This design was run with modified .lib files in place of the original ASAP7 PDK's. Gate delays, capacitances and power were changed (see the excerpt below), so these are not the results of the original ASAP7. The PDK's .lef, .gds and wire RC files are unchanged.

File: src/rtl/dequantize_elem_pkg.sv
// Shared field widths, special encodings and the leading-one detector used by
// the per-lane dequantizer.
package dequantize_elem_pkg;

  localparam int unsigned DATA_W   = 32;
  localparam int unsigned MANT_W   = 23;
  localparam int unsigned EXP_W    = 8;
  localparam int unsigned EXP_BIAS = 127;
  localparam int unsigned SIG_W    = MANT_W + 1;
  localparam int unsigned PROD_W   = DATA_W + SIG_W;
  localparam int unsigned LOD_W    = $clog2(PROD_W);

  localparam logic [DATA_W-1:0] QNAN    = 32'h7FC0_0000;
  localparam logic [DATA_W-1:0] POS_INF = 32'h7F80_0000;

  typedef struct packed {
    logic              sign;
    logic [DATA_W-1:0] mag;
    logic [SIG_W-1:0]  sig;
    logic [EXP_W-1:0]  exp;
  } stage1_t;

  // Index of the most significant set bit; 0 for an all-zero input.
  function automatic logic [LOD_W-1:0] lod(input logic [PROD_W-1:0] v);
    logic [LOD_W-1:0] idx;
    idx = '0;
    for (int i = 0; i < int'(PROD_W); i++) begin
      if (v[i]) idx = LOD_W'(i);
    end
    return idx;
  endfunction

endpackage

File: src/rtl/dequantize_elem_round_norm.sv
// Normalizes the exact mag x sig product to its leading one, rounds the
// fraction to nearest-even and packs an IEEE-754 single with inf/zero clamping.
module fp_round_norm
  import dequantize_elem_pkg::*;
(
  input  logic [PROD_W-1:0] prod_i,
  input  logic [EXP_W-1:0]  exp_i,
  input  logic              sign_i,
  output logic [DATA_W-1:0] result_o
);

  logic [LOD_W-1:0]   lead;
  logic [LOD_W-1:0]   shamt;
  logic [PROD_W-2:0]  norm;
  logic [MANT_W-1:0]  frac;
  logic               guard;
  logic               sticky;
  logic               round_up;
  logic [MANT_W:0]    mant_rnd;
  logic signed [10:0] exp_fin;

  assign lead  = lod(prod_i);
  assign shamt = LOD_W'(PROD_W - 1) - lead;
  // Leading one lands on bit PROD_W-1 and is dropped; fraction sits right below.
  assign norm  = (PROD_W-1)'(prod_i << shamt);

  assign frac     = norm[PROD_W-2 -: MANT_W];
  assign guard    = norm[PROD_W-2-MANT_W];
  assign sticky   = |norm[PROD_W-3-MANT_W:0];
  assign round_up = guard & (sticky | frac[0]);
  assign mant_rnd = {1'b0, frac} + (MANT_W+1)'(round_up);

  assign exp_fin = $signed({5'b0, lead}) + $signed({3'b0, exp_i})
                 - 11'sd23 + $signed({10'b0, mant_rnd[MANT_W]});

  always_comb begin
    result_o = {sign_i, exp_fin[EXP_W-1:0], mant_rnd[MANT_W-1:0]};
    if (exp_fin >= 11'sd255) begin
      result_o = {sign_i, POS_INF[DATA_W-2:0]};
    end else if (exp_fin <= 11'sd0) begin
      result_o = {sign_i, {(DATA_W-1){1'b0}}};
    end
  end

endmodule

File: src/rtl/dequantize_elem.sv
// One output lane of the dequantize array: signed accumulator times a positive
// FP scale, rounded to IEEE-754 single. Two register stages, one result per clock.
module dequantize_elem
  import dequantize_elem_pkg::*;
#(
  parameter int unsigned FP_DATA_W   = DATA_W,
  parameter int unsigned FP_MANT_W   = MANT_W,
  parameter int unsigned FP_EXP_W    = EXP_W,
  parameter int unsigned FP_EXP_BIAS = EXP_BIAS,
  parameter int unsigned BIT_NUM     = 8
) (
  input  logic                 clk,
  input  logic                 rstnn,
  input  logic [FP_DATA_W-1:0] acc_i,
  input  logic [FP_MANT_W-1:0] mantissa_scale_i,
  input  logic [FP_EXP_W-1:0]  exp_scale_i,
  output logic [FP_DATA_W-1:0] r_data_o
);

  localparam logic [FP_EXP_W-1:0] EXP_ALL_ONES = FP_EXP_W'(2 * FP_EXP_BIAS + 1);

  stage1_t           s1_d, s1_q;
  logic [DATA_W-1:0] r_data_d, r_data_q;
  logic [PROD_W-1:0] prod;
  logic [DATA_W-1:0] rn_result;

  // -2^31 negates to itself, which read unsigned is exactly 2^31.
  always_comb begin
    s1_d.sign = acc_i[FP_DATA_W-1];
    s1_d.mag  = acc_i[FP_DATA_W-1] ? (~acc_i + 1'b1) : acc_i;
    s1_d.sig  = {1'b1, mantissa_scale_i};
    s1_d.exp  = exp_scale_i;
  end

  assign prod = {{SIG_W{1'b0}}, s1_q.mag} * {{DATA_W{1'b0}}, s1_q.sig};

  fp_round_norm u_round_norm (
    .prod_i   (prod),
    .exp_i    (s1_q.exp),
    .sign_i   (s1_q.sign),
    .result_o (rn_result)
  );

  always_comb begin
    r_data_d = rn_result;
    if (s1_q.exp == EXP_ALL_ONES) begin
      r_data_d = QNAN;
    end else if ((s1_q.mag == '0) || (s1_q.exp == '0)) begin
      r_data_d = '0;
    end
  end

  always_ff @(posedge clk) begin
    if (rstnn) begin
      s1_q     <= '0;
      r_data_q <= '0;
    end else begin
      s1_q     <= s1_d;
      r_data_q <= r_data_d;
    end
  end

  assign r_data_o = r_data_q;

endmodule

File: config.mk
export PLATFORM = asap7
export DESIGN_NAME = dequantize_elem
export DESIGN_NICKNAME = d
export VERILOG_FILES = /design/src/rtl/dequantize_elem_pkg.sv /design/src/rtl/dequantize_elem_round_norm.sv /design/src/rtl/dequantize_elem.sv
export SDC_FILE = /design/constraint.sdc
export NUM_CORES = 2
export LEC_CHECK = 0
export ABC_AREA = 0
export BUFFER_PORTS_ARGS = -buffer_cell BUFx2_ASAP7_75t_R
export CORE_UTILIZATION = 47
export CORNER = TC
export DETAILED_ROUTE_END_ITERATION = 8
export PLACE_DENSITY = 0.67
export SYNTH_ARGS = -nofsm -noshare
export SYNTH_HDL_FRONTEND = slang
export SYNTH_SLANG_ARGS = --single-unit
export TC_NLDM_LIB_FILES = /design/modified/asap7sc7p5t_AO_RVT_TT_nldm_211120.lib /design/modified/asap7sc7p5t_INVBUF_RVT_TT_nldm_220122.lib /design/modified/asap7sc7p5t_OA_RVT_TT_nldm_211120.lib /design/modified/asap7sc7p5t_SIMPLE_RVT_TT_nldm_211120.lib /design/modified/asap7sc7p5t_SEQ_RVT_TT_nldm_220123.lib
File: constraint.sdc
# times in ps, capacitances in fF
create_clock -name clk -period 1220 [get_ports clk]
set_clock_uncertainty 15 [all_clocks]
set_input_delay 183 -clock clk [delete_from_list [all_inputs] [get_ports clk]]
set_output_delay 183 -clock clk [all_outputs]
set_load 5 [all_outputs]
File: asap7_excerpts/config.mk
# Some lines of asap7/config.mk
# A value set with ?= is a default, which the design's own settings replace.
export DONT_USE_CELLS          = *x1p*_ASAP7* *xp*_ASAP7*
export DONT_USE_CELLS          += SDF* ICG*
export PLACE_DENSITY ?= 0.60
export MIN_ROUTING_LAYER       ?= M2
export MIN_CLK_ROUTING_LAYER   ?= M4
export MAX_ROUTING_LAYER       ?= M7
File: asap7_excerpts/tech.lef
# Some lines of asap7/lef/asap7_tech_1x_201209.lef
LAYER M1
  TYPE ROUTING ;
  DIRECTION VERTICAL ;
  PITCH 0.036 ;
  WIDTH 0.018 ;
END M1
LAYER M2
  TYPE ROUTING ;
  DIRECTION HORIZONTAL ;
  WIDTH 0.018 ;
  PITCH 0.045 0.036 ;
END M2
LAYER M3
  TYPE ROUTING ;
  DIRECTION VERTICAL ;
  PITCH 0.036 ;
  WIDTH 0.018 ;
END M3
LAYER M4
  TYPE ROUTING ;
  DIRECTION HORIZONTAL ;
  PITCH 0.048 ;
  WIDTH 0.024 ;
END M4
LAYER M5
  TYPE ROUTING ;
  DIRECTION VERTICAL ;
  PITCH 0.048 ;
  WIDTH 0.024 ;
END M5
LAYER M6
  TYPE ROUTING ;
  DIRECTION HORIZONTAL ;
  PITCH 0.064 ;
  WIDTH 0.032 ;
END M6
LAYER M7
  TYPE ROUTING ;
  DIRECTION VERTICAL ;
  PITCH 0.064 ;
  WIDTH 0.032 ;
  TYPE ROUTING ;
  DIRECTION VERTICAL ;
END M7
# Some lines of asap7/lef/asap7sc7p5t_28_R_1x_220121a.lef
SITE asap7sc7p5t
  CLASS CORE ;
  SIZE 0.054 BY 0.270 ;
END asap7sc7p5t
File: asap7_excerpts/setRC.tcl
# Some lines of asap7/setRC.tcl
# kohm/um and fF/um, for estimates until the routed wires are extracted.
set_layer_rc -layer M2 -resistance 4.62311E-02 -capacitance 1.84542E-01
set_layer_rc -layer M3 -resistance 3.63251E-02 -capacitance 1.53955E-01
set_layer_rc -layer M4 -resistance 2.03083E-02 -capacitance 1.89434E-01
set_layer_rc -layer M5 -resistance 1.93005E-02 -capacitance 1.71593E-01
set_layer_rc -layer M6 -resistance 1.18619E-02 -capacitance 1.76146E-01
set_layer_rc -layer M7 -resistance 1.25311E-02 -capacitance 1.47030E-01
set_wire_rc -signal -resistance 3.23151E-02 -capacitance 1.73323E-01
set_wire_rc -clock -resistance 5.13971E-02 -capacitance 1.44549E-01
File: asap7_excerpts/modified/cells.lib
/* modified .lib: these are not the original PDK's values */
/* Excerpt of the modified library that the flow read. Cells: for some kinds of gate, the type with
   the most instances after synthesis. It also covers part of the worst setup path after synthesis.
   Delay tables are given for some arcs of that path, cut to the rows and columns near its slews and
   loads. Of an arc's conditions, only those that set its delay on the path are kept. Further tables
   are examples, with their first few index points only. Units and nominal conditions, the same in
   each file, are given once. Everything else is left out. */
/* /design/modified/asap7sc7p5t_AO_RVT_TT_nldm_211120.lib (modified) */
library (asap7sc7p5t_AO_RVT_TT_nldm_211120) {
  delay_model : table_lookup;
  capacitive_load_unit (1,ff);
  leakage_power_unit : "1pW";
  time_unit : "1ps";
  voltage_unit : "1V";
  input_threshold_pct_fall : 50;
  input_threshold_pct_rise : 50;
  nom_voltage : 0.7;
  output_threshold_pct_fall : 50;
  output_threshold_pct_rise : 50;
  slew_lower_threshold_pct_fall : 10;
  slew_lower_threshold_pct_rise : 10;
  slew_upper_threshold_pct_fall : 90;
  slew_upper_threshold_pct_rise : 90;
  lu_table_template (delay_template_7x7_x1) {
    variable_1 : input_net_transition;
    variable_2 : total_output_net_capacitance;
  }
  cell (AO21x1_ASAP7_75t_R) {
    area : 0.08748;
    leakage_power () {
      value : 78.8665;
    }
    pin (Y) {
      direction : output;
      function : "(A1 * A2) + (B)";
    }
    pin (A1) {
      direction : input;
      capacitance : 0.561585;
    }
    pin (A2) {
      direction : input;
      capacitance : 0.57572;
    }
    pin (B) {
      direction : input;
      capacitance : 0.576444;
    }
  }
  cell (AOI211x1_ASAP7_75t_R) {
    area : 0.17496;
    pin (Y) {
      direction : output;
      function : "(!A1 * !B * !C) + (!A2 * !B * !C)";
      timing () {
        related_pin : "A2";
        timing_sense : negative_unate;
        timing_type : combinational;
        cell_fall (delay_template_7x7_x1) {
          index_1 ("10, 20, 40");
          index_2 ("0.72, 1.44");
          values ( \
            "12.7773, 16.0912", \
            "15.197, 18.5131", \
            "19.6439, 23.6692" \
          );
        }
      }
    }
    pin (A1) {
      direction : input;
      capacitance : 0.829566;
    }
    pin (A2) {
      direction : input;
      capacitance : 0.914109;
    }
    pin (B) {
      direction : input;
      capacitance : 0.889479;
    }
    pin (C) {
      direction : input;
      capacitance : 0.973832;
    }
  }
}
/* /design/modified/asap7sc7p5t_INVBUF_RVT_TT_nldm_220122.lib (modified) */
library (asap7sc7p5t_INVBUF_RVT_TT_nldm_211120) {
  lu_table_template (delay_template_7x7_x1) {
    variable_1 : input_net_transition;
    variable_2 : total_output_net_capacitance;
  }
  power_lut_template (power_template_7x7_x1) {
    variable_1 : input_transition_time;
    variable_2 : total_output_net_capacitance;
  }
  cell (BUFx2_ASAP7_75t_R) {
    area : 0.0729;
    leakage_power () {
      value : 83.2199;
    }
    pin (Y) {
      direction : output;
      function : "A";
      timing () {
        related_pin : "A";
        timing_sense : positive_unate;
        timing_type : combinational;
        cell_fall (delay_template_7x7_x1) {
          index_1 ("10, 20");
          index_2 ("2.88, 5.76, 11.52");
          values ( \
            "20.9022, 25.6393, 34.3501", \
            "24.1372, 28.814, 37.6166" \
          );
        }
      }
    }
    pin (A) {
      direction : input;
      capacitance : 0.416738;
    }
  }
  cell (INVx1_ASAP7_75t_R) {
    area : 0.04374;
    leakage_power () {
      value : 37.3459;
    }
    pin (Y) {
      direction : output;
      function : "!A";
      timing () {
        related_pin : "A";
        timing_sense : negative_unate;
        timing_type : combinational;
        cell_rise (delay_template_7x7_x1) {
          index_1 ("10, 20, 40");
          index_2 ("0.72, 1.44");
          values ( \
            "7.22047, 9.6412", \
            "9.62236, 12.6729", \
            "13.0226, 17.1798" \
          );
        }
      }
      internal_power () {
        related_pin : "A";
        rise_power (power_template_7x7_x1) {
          index_1 ("5, 10");
          index_2 ("0.72, 1.44");
          values ( \
            "0.10334, 0.106043", \
            "0.0988014, 0.101352" \
          );
        }
      }
    }
    pin (A) {
      direction : input;
      capacitance : 0.440149;
    }
  }
}
/* /design/modified/asap7sc7p5t_OA_RVT_TT_nldm_211120.lib (modified) */
library (asap7sc7p5t_OA_RVT_TT_nldm_211120) {
  lu_table_template (delay_template_7x7_x1) {
    variable_1 : input_net_transition;
    variable_2 : total_output_net_capacitance;
  }
  cell (OA21x2_ASAP7_75t_R) {
    area : 0.10206;
    leakage_power () {
      value : 142.258;
    }
    pin (Y) {
      direction : output;
      function : "(A1 * B) + (A2 * B)";
    }
    pin (A1) {
      direction : input;
      capacitance : 0.460388;
    }
    pin (A2) {
      direction : input;
      capacitance : 0.48546;
    }
    pin (B) {
      direction : input;
      capacitance : 0.475303;
    }
  }
  cell (OA31x2_ASAP7_75t_R) {
    area : 0.2187;
    pin (Y) {
      direction : output;
      function : "(A1 * B1) + (A2 * B1) + (A3 * B1)";
      timing () {
        related_pin : "B1";
        timing_sense : positive_unate;
        timing_type : combinational;
        when : "(A1 * !A2 * !A3)";
        cell_fall (delay_template_7x7_x1) {
          index_1 ("10, 20");
          index_2 ("1.44, 2.88");
          values ( \
            "15.4815, 17.7582", \
            "17.564, 19.8328" \
          );
        }
      }
    }
    pin (A1) {
      direction : input;
      capacitance : 0.731857;
    }
    pin (A2) {
      direction : input;
      capacitance : 0.735643;
    }
    pin (A3) {
      direction : input;
      capacitance : 0.882821;
    }
    pin (B1) {
      direction : input;
      capacitance : 0.416494;
    }
  }
}
/* /design/modified/asap7sc7p5t_SIMPLE_RVT_TT_nldm_211120.lib (modified) */
library (asap7sc7p5t_SIMPLE_RVT_TT_nldm_211120) {
  lu_table_template (delay_template_7x7_x1) {
    variable_1 : input_net_transition;
    variable_2 : total_output_net_capacitance;
  }
  power_lut_template (power_template_7x7_x1) {
    variable_1 : input_transition_time;
    variable_2 : total_output_net_capacitance;
  }
  cell (AND2x2_ASAP7_75t_R) {
    area : 0.08748;
    leakage_power () {
      value : 142.297;
    }
    pin (Y) {
      direction : output;
      function : "(A * B)";
    }
    pin (A) {
      direction : input;
      capacitance : 0.352828;
    }
    pin (B) {
      direction : input;
      capacitance : 0.384215;
    }
  }
  cell (AND3x1_ASAP7_75t_R) {
    area : 0.08748;
    pin (Y) {
      direction : output;
      function : "(A * B * C)";
      timing () {
        related_pin : "B";
        timing_sense : positive_unate;
        timing_type : combinational;
        cell_fall (delay_template_7x7_x1) {
          index_1 ("5, 10, 20, 40");
          index_2 ("0.72, 1.44");
          values ( \
            "11.0363, 13.0602", \
            "12.4337, 14.4661", \
            "15.0163, 17.0533", \
            "18.8987, 21.0105" \
          );
        }
      }
    }
    pin (A) {
      direction : input;
      capacitance : 0.430521;
    }
    pin (B) {
      direction : input;
      capacitance : 0.403701;
    }
    pin (C) {
      direction : input;
      capacitance : 0.403172;
    }
  }
  cell (FAx1_ASAP7_75t_R) {
    area : 0.20412;
    leakage_power () {
      value : 154.898;
    }
    pin (CON) {
      direction : output;
      function : "(!A * !B) + (!A * !CI) + (!B * !CI)";
      internal_power () {
        related_pin : "CI";
        when : "(!A * B)";
        rise_power (power_template_7x7_x1) {
          index_1 ("5, 10, 20");
          index_2 ("0.72, 1.44");
          values ( \
            "0.208552, 0.209362", \
            "0.207077, 0.20779", \
            "0.202576, 0.204738" \
          );
        }
      }
    }
    pin (SN) {
      direction : output;
      function : "(A * B * !CI) + (A * !B * CI) + (!A * B * CI) + (!A * !B * !CI)";
    }
    pin (A) {
      direction : input;
      capacitance : 1.40676;
    }
    pin (B) {
      direction : input;
      capacitance : 1.53747;
    }
    pin (CI) {
      direction : input;
      capacitance : 1.15073;
    }
  }
  cell (MAJx2_ASAP7_75t_R) {
    area : 0.13122;
    pin (Y) {
      direction : output;
      function : "(A * B) + (A * C) + (B * C)";
      timing () {
        related_pin : "C";
        timing_sense : positive_unate;
        timing_type : combinational;
        when : "(!A * B)";
        cell_fall (delay_template_7x7_x1) {
          index_1 ("5, 10, 20");
          index_2 ("1.44, 2.88");
          values ( \
            "15.1775, 17.1662", \
            "16.0873, 18.0785", \
            "17.6994, 19.6911" \
          );
        }
      }
    }
    pin (A) {
      direction : input;
      capacitance : 0.460166;
    }
    pin (B) {
      direction : input;
      capacitance : 0.868337;
    }
    pin (C) {
      direction : input;
      capacitance : 0.738438;
    }
  }
  cell (NAND2x1_ASAP7_75t_R) {
    area : 0.08748;
    leakage_power () {
      value : 75.7255;
    }
    pin (Y) {
      direction : output;
      function : "(!A) + (!B)";
      timing () {
        related_pin : "B";
        timing_sense : negative_unate;
        timing_type : combinational;
        cell_fall (delay_template_7x7_x1) {
          index_1 ("10, 20, 40");
          index_2 ("1.44, 2.88");
          values ( \
            "9.1443, 12.8289", \
            "11.6668, 15.7937", \
            "15.0403, 20.6187" \
          );
        }
      }
    }
    pin (A) {
      direction : input;
      capacitance : 0.841656;
    }
    pin (B) {
      direction : input;
      capacitance : 0.841781;
    }
  }
  cell (NOR2x1_ASAP7_75t_R) {
    area : 0.08748;
    leakage_power () {
      value : 73.0359;
    }
    pin (Y) {
      direction : output;
      function : "(!A * !B)";
      timing () {
        related_pin : "B";
        timing_sense : negative_unate;
        timing_type : combinational;
        cell_fall (delay_template_7x7_x1) {
          index_1 ("20, 40");
          index_2 ("0.72, 1.44, 2.88");
          values ( \
            "6.77562, 8.60378, 11.5229", \
            "8.86141, 11.3532, 15.1985" \
          );
        }
      }
      internal_power () {
        related_pin : "B";
        rise_power (power_template_7x7_x1) {
          index_1 ("5, 10");
          index_2 ("0.72, 1.44, 2.88");
          values ( \
            "0.187026, 0.190692, 0.193326", \
            "0.181097, 0.186737, 0.188302" \
          );
        }
      }
    }
    pin (A) {
      direction : input;
      capacitance : 0.921251;
    }
    pin (B) {
      direction : input;
      capacitance : 0.935806;
    }
  }
  cell (OR3x1_ASAP7_75t_R) {
    area : 0.08748;
    leakage_power () {
      value : 109.653;
    }
    pin (Y) {
      direction : output;
      function : "(A) + (B) + (C)";
      timing () {
        related_pin : "A";
        timing_sense : positive_unate;
        timing_type : combinational;
        cell_rise (delay_template_7x7_x1) {
          index_1 ("5, 10, 20");
          index_2 ("0.72, 1.44, 2.88");
          values ( \
            "11.442, 14.0739, 19.0754", \
            "12.8831, 15.51, 20.5194", \
            "15.3556, 17.9889, 23.0038" \
          );
        }
      }
    }
    pin (A) {
      direction : input;
      capacitance : 0.538273;
    }
    pin (B) {
      direction : input;
      capacitance : 0.503286;
    }
    pin (C) {
      direction : input;
      capacitance : 0.503547;
    }
  }
  cell (XNOR2x2_ASAP7_75t_R) {
    area : 0.16038;
    leakage_power () {
      value : 217.614;
    }
    pin (Y) {
      direction : output;
      function : "(A * B) + (!A * !B)";
      timing () {
        related_pin : "B";
        timing_sense : negative_unate;
        timing_type : combinational;
        when : "!A";
        cell_fall (delay_template_7x7_x1) {
          index_1 ("5, 10");
          index_2 ("1.44, 2.88, 5.76");
          values ( \
            "33.4469, 37.0281, 42.8506", \
            "34.9008, 38.4489, 44.2766" \
          );
        }
      }
    }
    pin (A) {
      direction : input;
      capacitance : 0.719765;
    }
    pin (B) {
      direction : input;
      capacitance : 0.695858;
    }
  }
}
/* /design/modified/asap7sc7p5t_SEQ_RVT_TT_nldm_220123.lib (modified) */
library (asap7sc7p5t_SEQ_RVT_TT_nldm_220123) {
  lu_table_template (delay_template_7x7) {
    variable_1 : input_net_transition;
    variable_2 : total_output_net_capacitance;
  }
  cell (DFFHQNx1_ASAP7_75t_R) {
    area : 0.2916;
    leakage_power () {
      value : 199.871;
    }
    pin (QN) {
      direction : output;
      function : "IQN";
      timing () {
        related_pin : "CLK";
        timing_sense : non_unate;
        timing_type : rising_edge;
        cell_rise (delay_template_7x7) {
          index_1 ("5, 10");
          index_2 ("0.72, 1.44");
          values ( \
            "39.3839, 43.4771", \
            "40.8335, 44.9313" \
          );
        }
      }
    }
    pin (CLK) {
      direction : input;
      capacitance : 0.474736;
    }
    pin (D) {
      direction : input;
      capacitance : 0.558822;
    }
    ff (IQN,IQNN) {
      clocked_on : "CLK";
      next_state : "!D";
    }
  }
}
# results with the modified .lib
# The excerpt's cells in the synthesized netlist
[synth_cell_usage]
columns = ["cell", "count", "total_area_um2"]
rows = [
  ["INVx1", 1265, 55.331],
  ["NOR2x1", 839, 73.396],
  ["FAx1", 649, 132.474],
  ["BUFx2", 302, 22.016],
  ["AND2x2", 192, 16.796],
  ["XNOR2x2", 171, 27.425],
  ["AO21x1", 154, 13.472],
  ["NAND2x1", 123, 10.760],
  ["OA21x2", 107, 10.920],
  ["OR3x1", 104, 9.098],
  ["AND3x1", 98, 8.573],
  ["DFFHQNx1", 97, 28.285],
  ["MAJx2", 55, 7.217],
  ["AOI211x1", 18, 3.149],
  ["OA31x2", 7, 1.531],
  ["other types (36)", 782, 101.521],
  ["all cells", 4963, 521.964],
]

# Slew, load and delay along the worst setup path after synthesis
# OpenSTA, ideal clock, no wires.
[synth_launch]
kind = "register -> register"
launch_clock_arrival_ps = 0.0
[synth_arcs]
columns = ["cell", "arc", "edges", "input_transition_ps", "fanout", "load_cap_fF", "arc_delay_ps"]
rows = [
  ["DFFHQNx1", "CLK -> QN", "rise -> rise", 0.0, 1, 0.42, 36.2],
  ["BUFx2", "A -> Y", "rise -> rise", 12.6, 10, 5.97, 26.7],
  ["BUFx2", "A -> Y", "rise -> rise", 26.8, 10, 7.60, 33.4],
  ["BUFx2", "A -> Y", "rise -> rise", 33.3, 10, 6.08, 32.3],
  ["BUFx2", "A -> Y", "rise -> rise", 27.6, 10, 7.16, 32.8],
  ["NOR2x1", "B -> Y", "rise -> fall", 31.6, 2, 1.36, 9.9],
  ["XNOR2x2", "B -> Y", "fall -> rise", 10.1, 1, 0.70, 27.5],
  ["XNOR2x2", "B -> Y", "rise -> fall", 9.2, 1, 1.54, 34.9],
  ["FAx1", "B -> CON", "fall -> rise", 12.1, 2, 1.63, 16.8],
  ["FAx1", "CON -> SN", "rise -> fall", 27.1, 1, 0.42, 7.7],
  ["BUFx2", "A -> Y", "fall -> fall", 11.5, 6, 3.92, 23.1],
  ["INVx1", "A -> Y", "fall -> rise", 15.9, 1, 0.40, 7.4],
  ["[34 not listed]", "--", "--", "--", "--", "--", "--"],
  ["MAJx2", "C -> Y", "fall -> fall", 5.7, 2, 1.75, 15.7],
  ["XNOR2x2", "B -> Y", "fall -> rise", 7.6, 5, 3.77, 33.5],
  ["NAND2x1", "B -> Y", "rise -> fall", 21.9, 4, 2.45, 15.0],
  ["NOR2x1", "B -> Y", "fall -> rise", 18.7, 2, 0.84, 7.3],
  ["AND3x1", "C -> Y", "rise -> rise", 8.6, 2, 0.77, 18.5],
  ["AND5x1", "E -> Y", "rise -> rise", 10.5, 1, 0.57, 30.8],
  ["AO21x1", "B -> Y", "rise -> rise", 11.8, 3, 2.39, 17.9],
  ["AOI211x1", "A2 -> Y", "rise -> fall", 19.5, 1, 0.41, 13.7],
  ["OA31x2", "B1 -> Y", "fall -> fall", 16.2, 4, 2.52, 18.5],
  ["BUFx4f", "A -> Y", "fall -> fall", 9.4, 10, 3.95, 18.2],
  ["AND3x1", "B -> Y", "fall -> fall", 10.2, 1, 0.49, 11.8],
  ["BUFx3", "A -> Y", "fall -> fall", 5.2, 1, 0.56, 13.8],
]
[synth_path_end]
arrival_time_ps = 1190.8
t_required_ps = 1200.9
setup_slack_ps = 10.0

# results with the modified .lib
==> impl_results.md <==
- Routed wire length per instance: 2.225 µm
- Diode insertion count for antenna repair: 0
- HPWL after DPL: 9938 µm
- Clock buffer count from CTS: 9
- Post-layout nets: 5548
- Post-synthesis async set-or-reset flop share: 0%
- Mapped Area: 522.0 µm²
- Maximum clock frequency: approximately 850 MHz
- Worst Max-Slew Pin Slew: a little under 200 ps
- Critical path fanouts, max: 52
- Proportion of layout cells with a drive suffix above 1: 22.67%
- Relative area change from synthesis to final layout: 0.7458%
- Die ar.: 1248 µm²
- Most frequently used flop master after synthesis: DFFHQNx1_ASAP7_75t_R
- Required @ worst endpoint: between 1000 and 1500 ps
- Finish-stage setup viols: 0
- Wire length of the first global-routing pass: about 19000 µm
- M2 wire length: around 4000 µm
- Post-layout utilization of the core: 47.60%
- Length of the first detailed-routing pass in iterations: 4
- M3 WL post-DR: slightly below 6000 µm
- FF/Latch Area: 28.31 µm²
- Yosys cell types: 51
- Max-cap violations: 0
- Clock latency on the worst-skew pair: 57 ps
- Starting density of the core: approximately 47%
- Hold violation total from the final report: 0
- Count of warnings emitted by yosys: 1
- Non-filler cells in the finished layout: 5147
- Highest cell delay on the worst timing path: between 50 and 60 ps
- Syn Nets: 5677
- Sink count of the clock tree: 97
- Cell area after layout: 525.9 µm²
- Post-synthesis cell count: about 5000
- Die X-Extent: ~35 µm
- Leading cell type in the layout, fill and taps excluded: INVx1_ASAP7_75t_R
- Sum of M4 wire segment lengths after detailed routing: 1346 µm
- DR DRC count: 0
- Deepest clock path buffer count: 2
- All-layer global routing usage: 11.42%
- Result of the run: finished, final reports clean
- Post-synthesis area per instance: roughly 0.11 µm²
- Weighted congestion at the end of routability-driven global placement: 0.6244
- Crit Path Category: flip-flop to flip-flop
- Setup repair after global routing missed its margin: no
- Relative slew margins: 37.87%
- Worst Hold Class: flip-flop to flip-flop
- Number of storage elements in the synthesis netlist: between 90 and 100
- Via count of the first global-routing pass: roughly 36000
- TritonCTS clock tree: done
- Final sum of negative setup slack: 0 ps
- Total vias in the final route: 37440
- Maximum number of pins on one net before global-route repair: 53
- Root buffer selected by CTS: BUFx8_ASAP7_75t_R
- Worst endpoint data arrival time: 1209 ps
- Number of DRC markers in iteration 0: about 1000
- Commonest non-fill, non-tap cells in the layout: INVx1_ASAP7_75t_R (1265), NOR2x1_ASAP7_75t_R (838), FAx1_ASAP7_75t_R (649)
- Core area: about 1100 µm²
- Cell leakage power: between 0.3 and 0.4 µW
- Post-Route WL: approximately 11000 µm
- Slowest cell on crit path: DFFHQNx1_ASAP7_75t_R
- Placed Area: 522.2 µm²
- Cell Rows: around 120
- IO buf count: 96
- Worst path most repeated cell: XNOR2x2_ASAP7_75t_R
- Setup crit end kind: flip-flop
- Area of the multi-input gates: 413.0 µm²
- I/O pin count: 97
- Filler cells: 5962
- Startpoint types: flip-flop
- Final period utilization: 96.73%
- Die height: around 35 µm
- Detail-routed via count per cell: 7.275
- Peak supply drop: 5.178 mV
- DP Cell Count: 5127
- Number of hold buffers added after cts: 0
- Post-CTS clock slew at the launch and capture registers of the worst setup and hold paths: between 20 and 25 ps
- Number of antenna-violating nets in the routed design: 0
- Time the worst path needs with I/O delays and setup: 1180 ps
- Proportion of synthesized chip area in sequential cells: 5.419%
- Final Max Slew Viols: 0
- Power density over the cells: 7073 nW/µm²
- Remaining global-route overflow: 0
- CTS H-Tree Depth: 3
-- sequential cells by signal, summed over array words and instances, names as in the netlist --
signal,flops
s1_q,65
r_data_o,32
-- synthesized netlist by cell type (43+ instances only) --
master | n | share of area [%]
AND2x2_ASAP7_75t_R | 192 | 3.2
OA21x2_ASAP7_75t_R | 107 | 2.1
DFFHQNx1_ASAP7_75t_R | 97 | 5.4
OR2x2_ASAP7_75t_R | 103 | 1.7
XNOR2x2_ASAP7_75t_R | 171 | 5.3
OR4x1_ASAP7_75t_R | 45 | 0.88
BUFx2_ASAP7_75t_R | 302 | 4.2
OA211x2_ASAP7_75t_R | 71 | 1.6
OR3x1_ASAP7_75t_R | 104 | 1.7
AOI21x1_ASAP7_75t_R | 55 | 1.2
FAx1_ASAP7_75t_R | 649 | 25
NAND2x1_ASAP7_75t_R | 123 | 2.1
AO21x1_ASAP7_75t_R | 154 | 2.6
NOR2x1_ASAP7_75t_R | 839 | 14
INVx1_ASAP7_75t_R | 1265 | 11
AND3x1_ASAP7_75t_R | 98 | 1.6
AND4x1_ASAP7_75t_R | 50 | 0.98
OAI21x1_ASAP7_75t_R | 43 | 0.96
XOR2x2_ASAP7_75t_R | 108 | 3.3
MAJx2_ASAP7_75t_R | 55 | 1.4
-- path summary, 6_finish.rpt --
kind | from | to | slack [ps] | cells after the start
worst max-delay path | s1_q[33] | r_data_o[4] | 40 | 42
worst max register to register | s1_q[33] | r_data_o[4] | 40 | 42
worst min-delay path | s1_q[64] | r_data_o[31] | 42 | 2
worst min register to register | s1_q[64] | r_data_o[31] | 42 | 2
-- metrics by stage --
stage	total power [µW]	hold WS, ps	setup slack [ps]
3_3_place_gp	3596	48.38	37.29
2_1_floorplan	3281	31.56	10.05
3_5_place_dp	3615	46.47	25.68
6_report	3719	42.06	39.92
5_1_grt	3882	46.81	2.973
4_1_cts	3688	45.81	27.47
-- kinds of logic (layout without fill, tap and decap cells) --
kind of cell	count (synthesis)	in the layout	synth area share [%]
compound gates	671	671	15.82
xor+xnor	287	287	8.841
fa+ha+maj	704	704	26.76
buf+inv	1601	1477	15.48
flops	97	97	5.419
simple gates	1603	1603	27.68
-- worst max-delay path: cells and delay by family (launching register included) --
family / cells / cell delay, ps
simple gates: 12 / 313
fa+ha+maj: 3 / 74
xor+xnor: 5 / 170
compound gates: 17 / 392
buf+inv: 5 / 107
flops: 1 / 58
-- metal layers --
layer  vias up  part of all wire [%]  global-route usage, %
M4         167                    12                  2.640
M3        2408                    52                  24.18
M2       21500                    35                  27.08
M1       13370                     -                      -
M7           -                     0                      0
M5           2                   1.7                  1.413
M6           0                 0.017                      0
-- what timing repair did --
action                     in CTS  in global routing
setup buffers                   0                  4
gates resized for setup         0                  4
setup endpoints to repair       0                 28
-- power by group --
part / total [µW] / switching (µW) / leakage (µW) / internal, µW
Clock: 73.3 / 36.2 / 0.00246 / 37.0
Combinational: 3500 / 1860 / 0.309 / 1640
Sequential: 143 / 16.0 / 0.0193 / 127
-- layout make-up --
cell class	instances	area share, %
multi-input combinational	3265	78.54
inverter	1266	10.54
sequential	97	5.384
timing repair buffer	195	3.233
tap	308	1.708
clock buffer	12	0.4381
clock inverter	4	0.1636
Power figures use the tool's default switching activity.
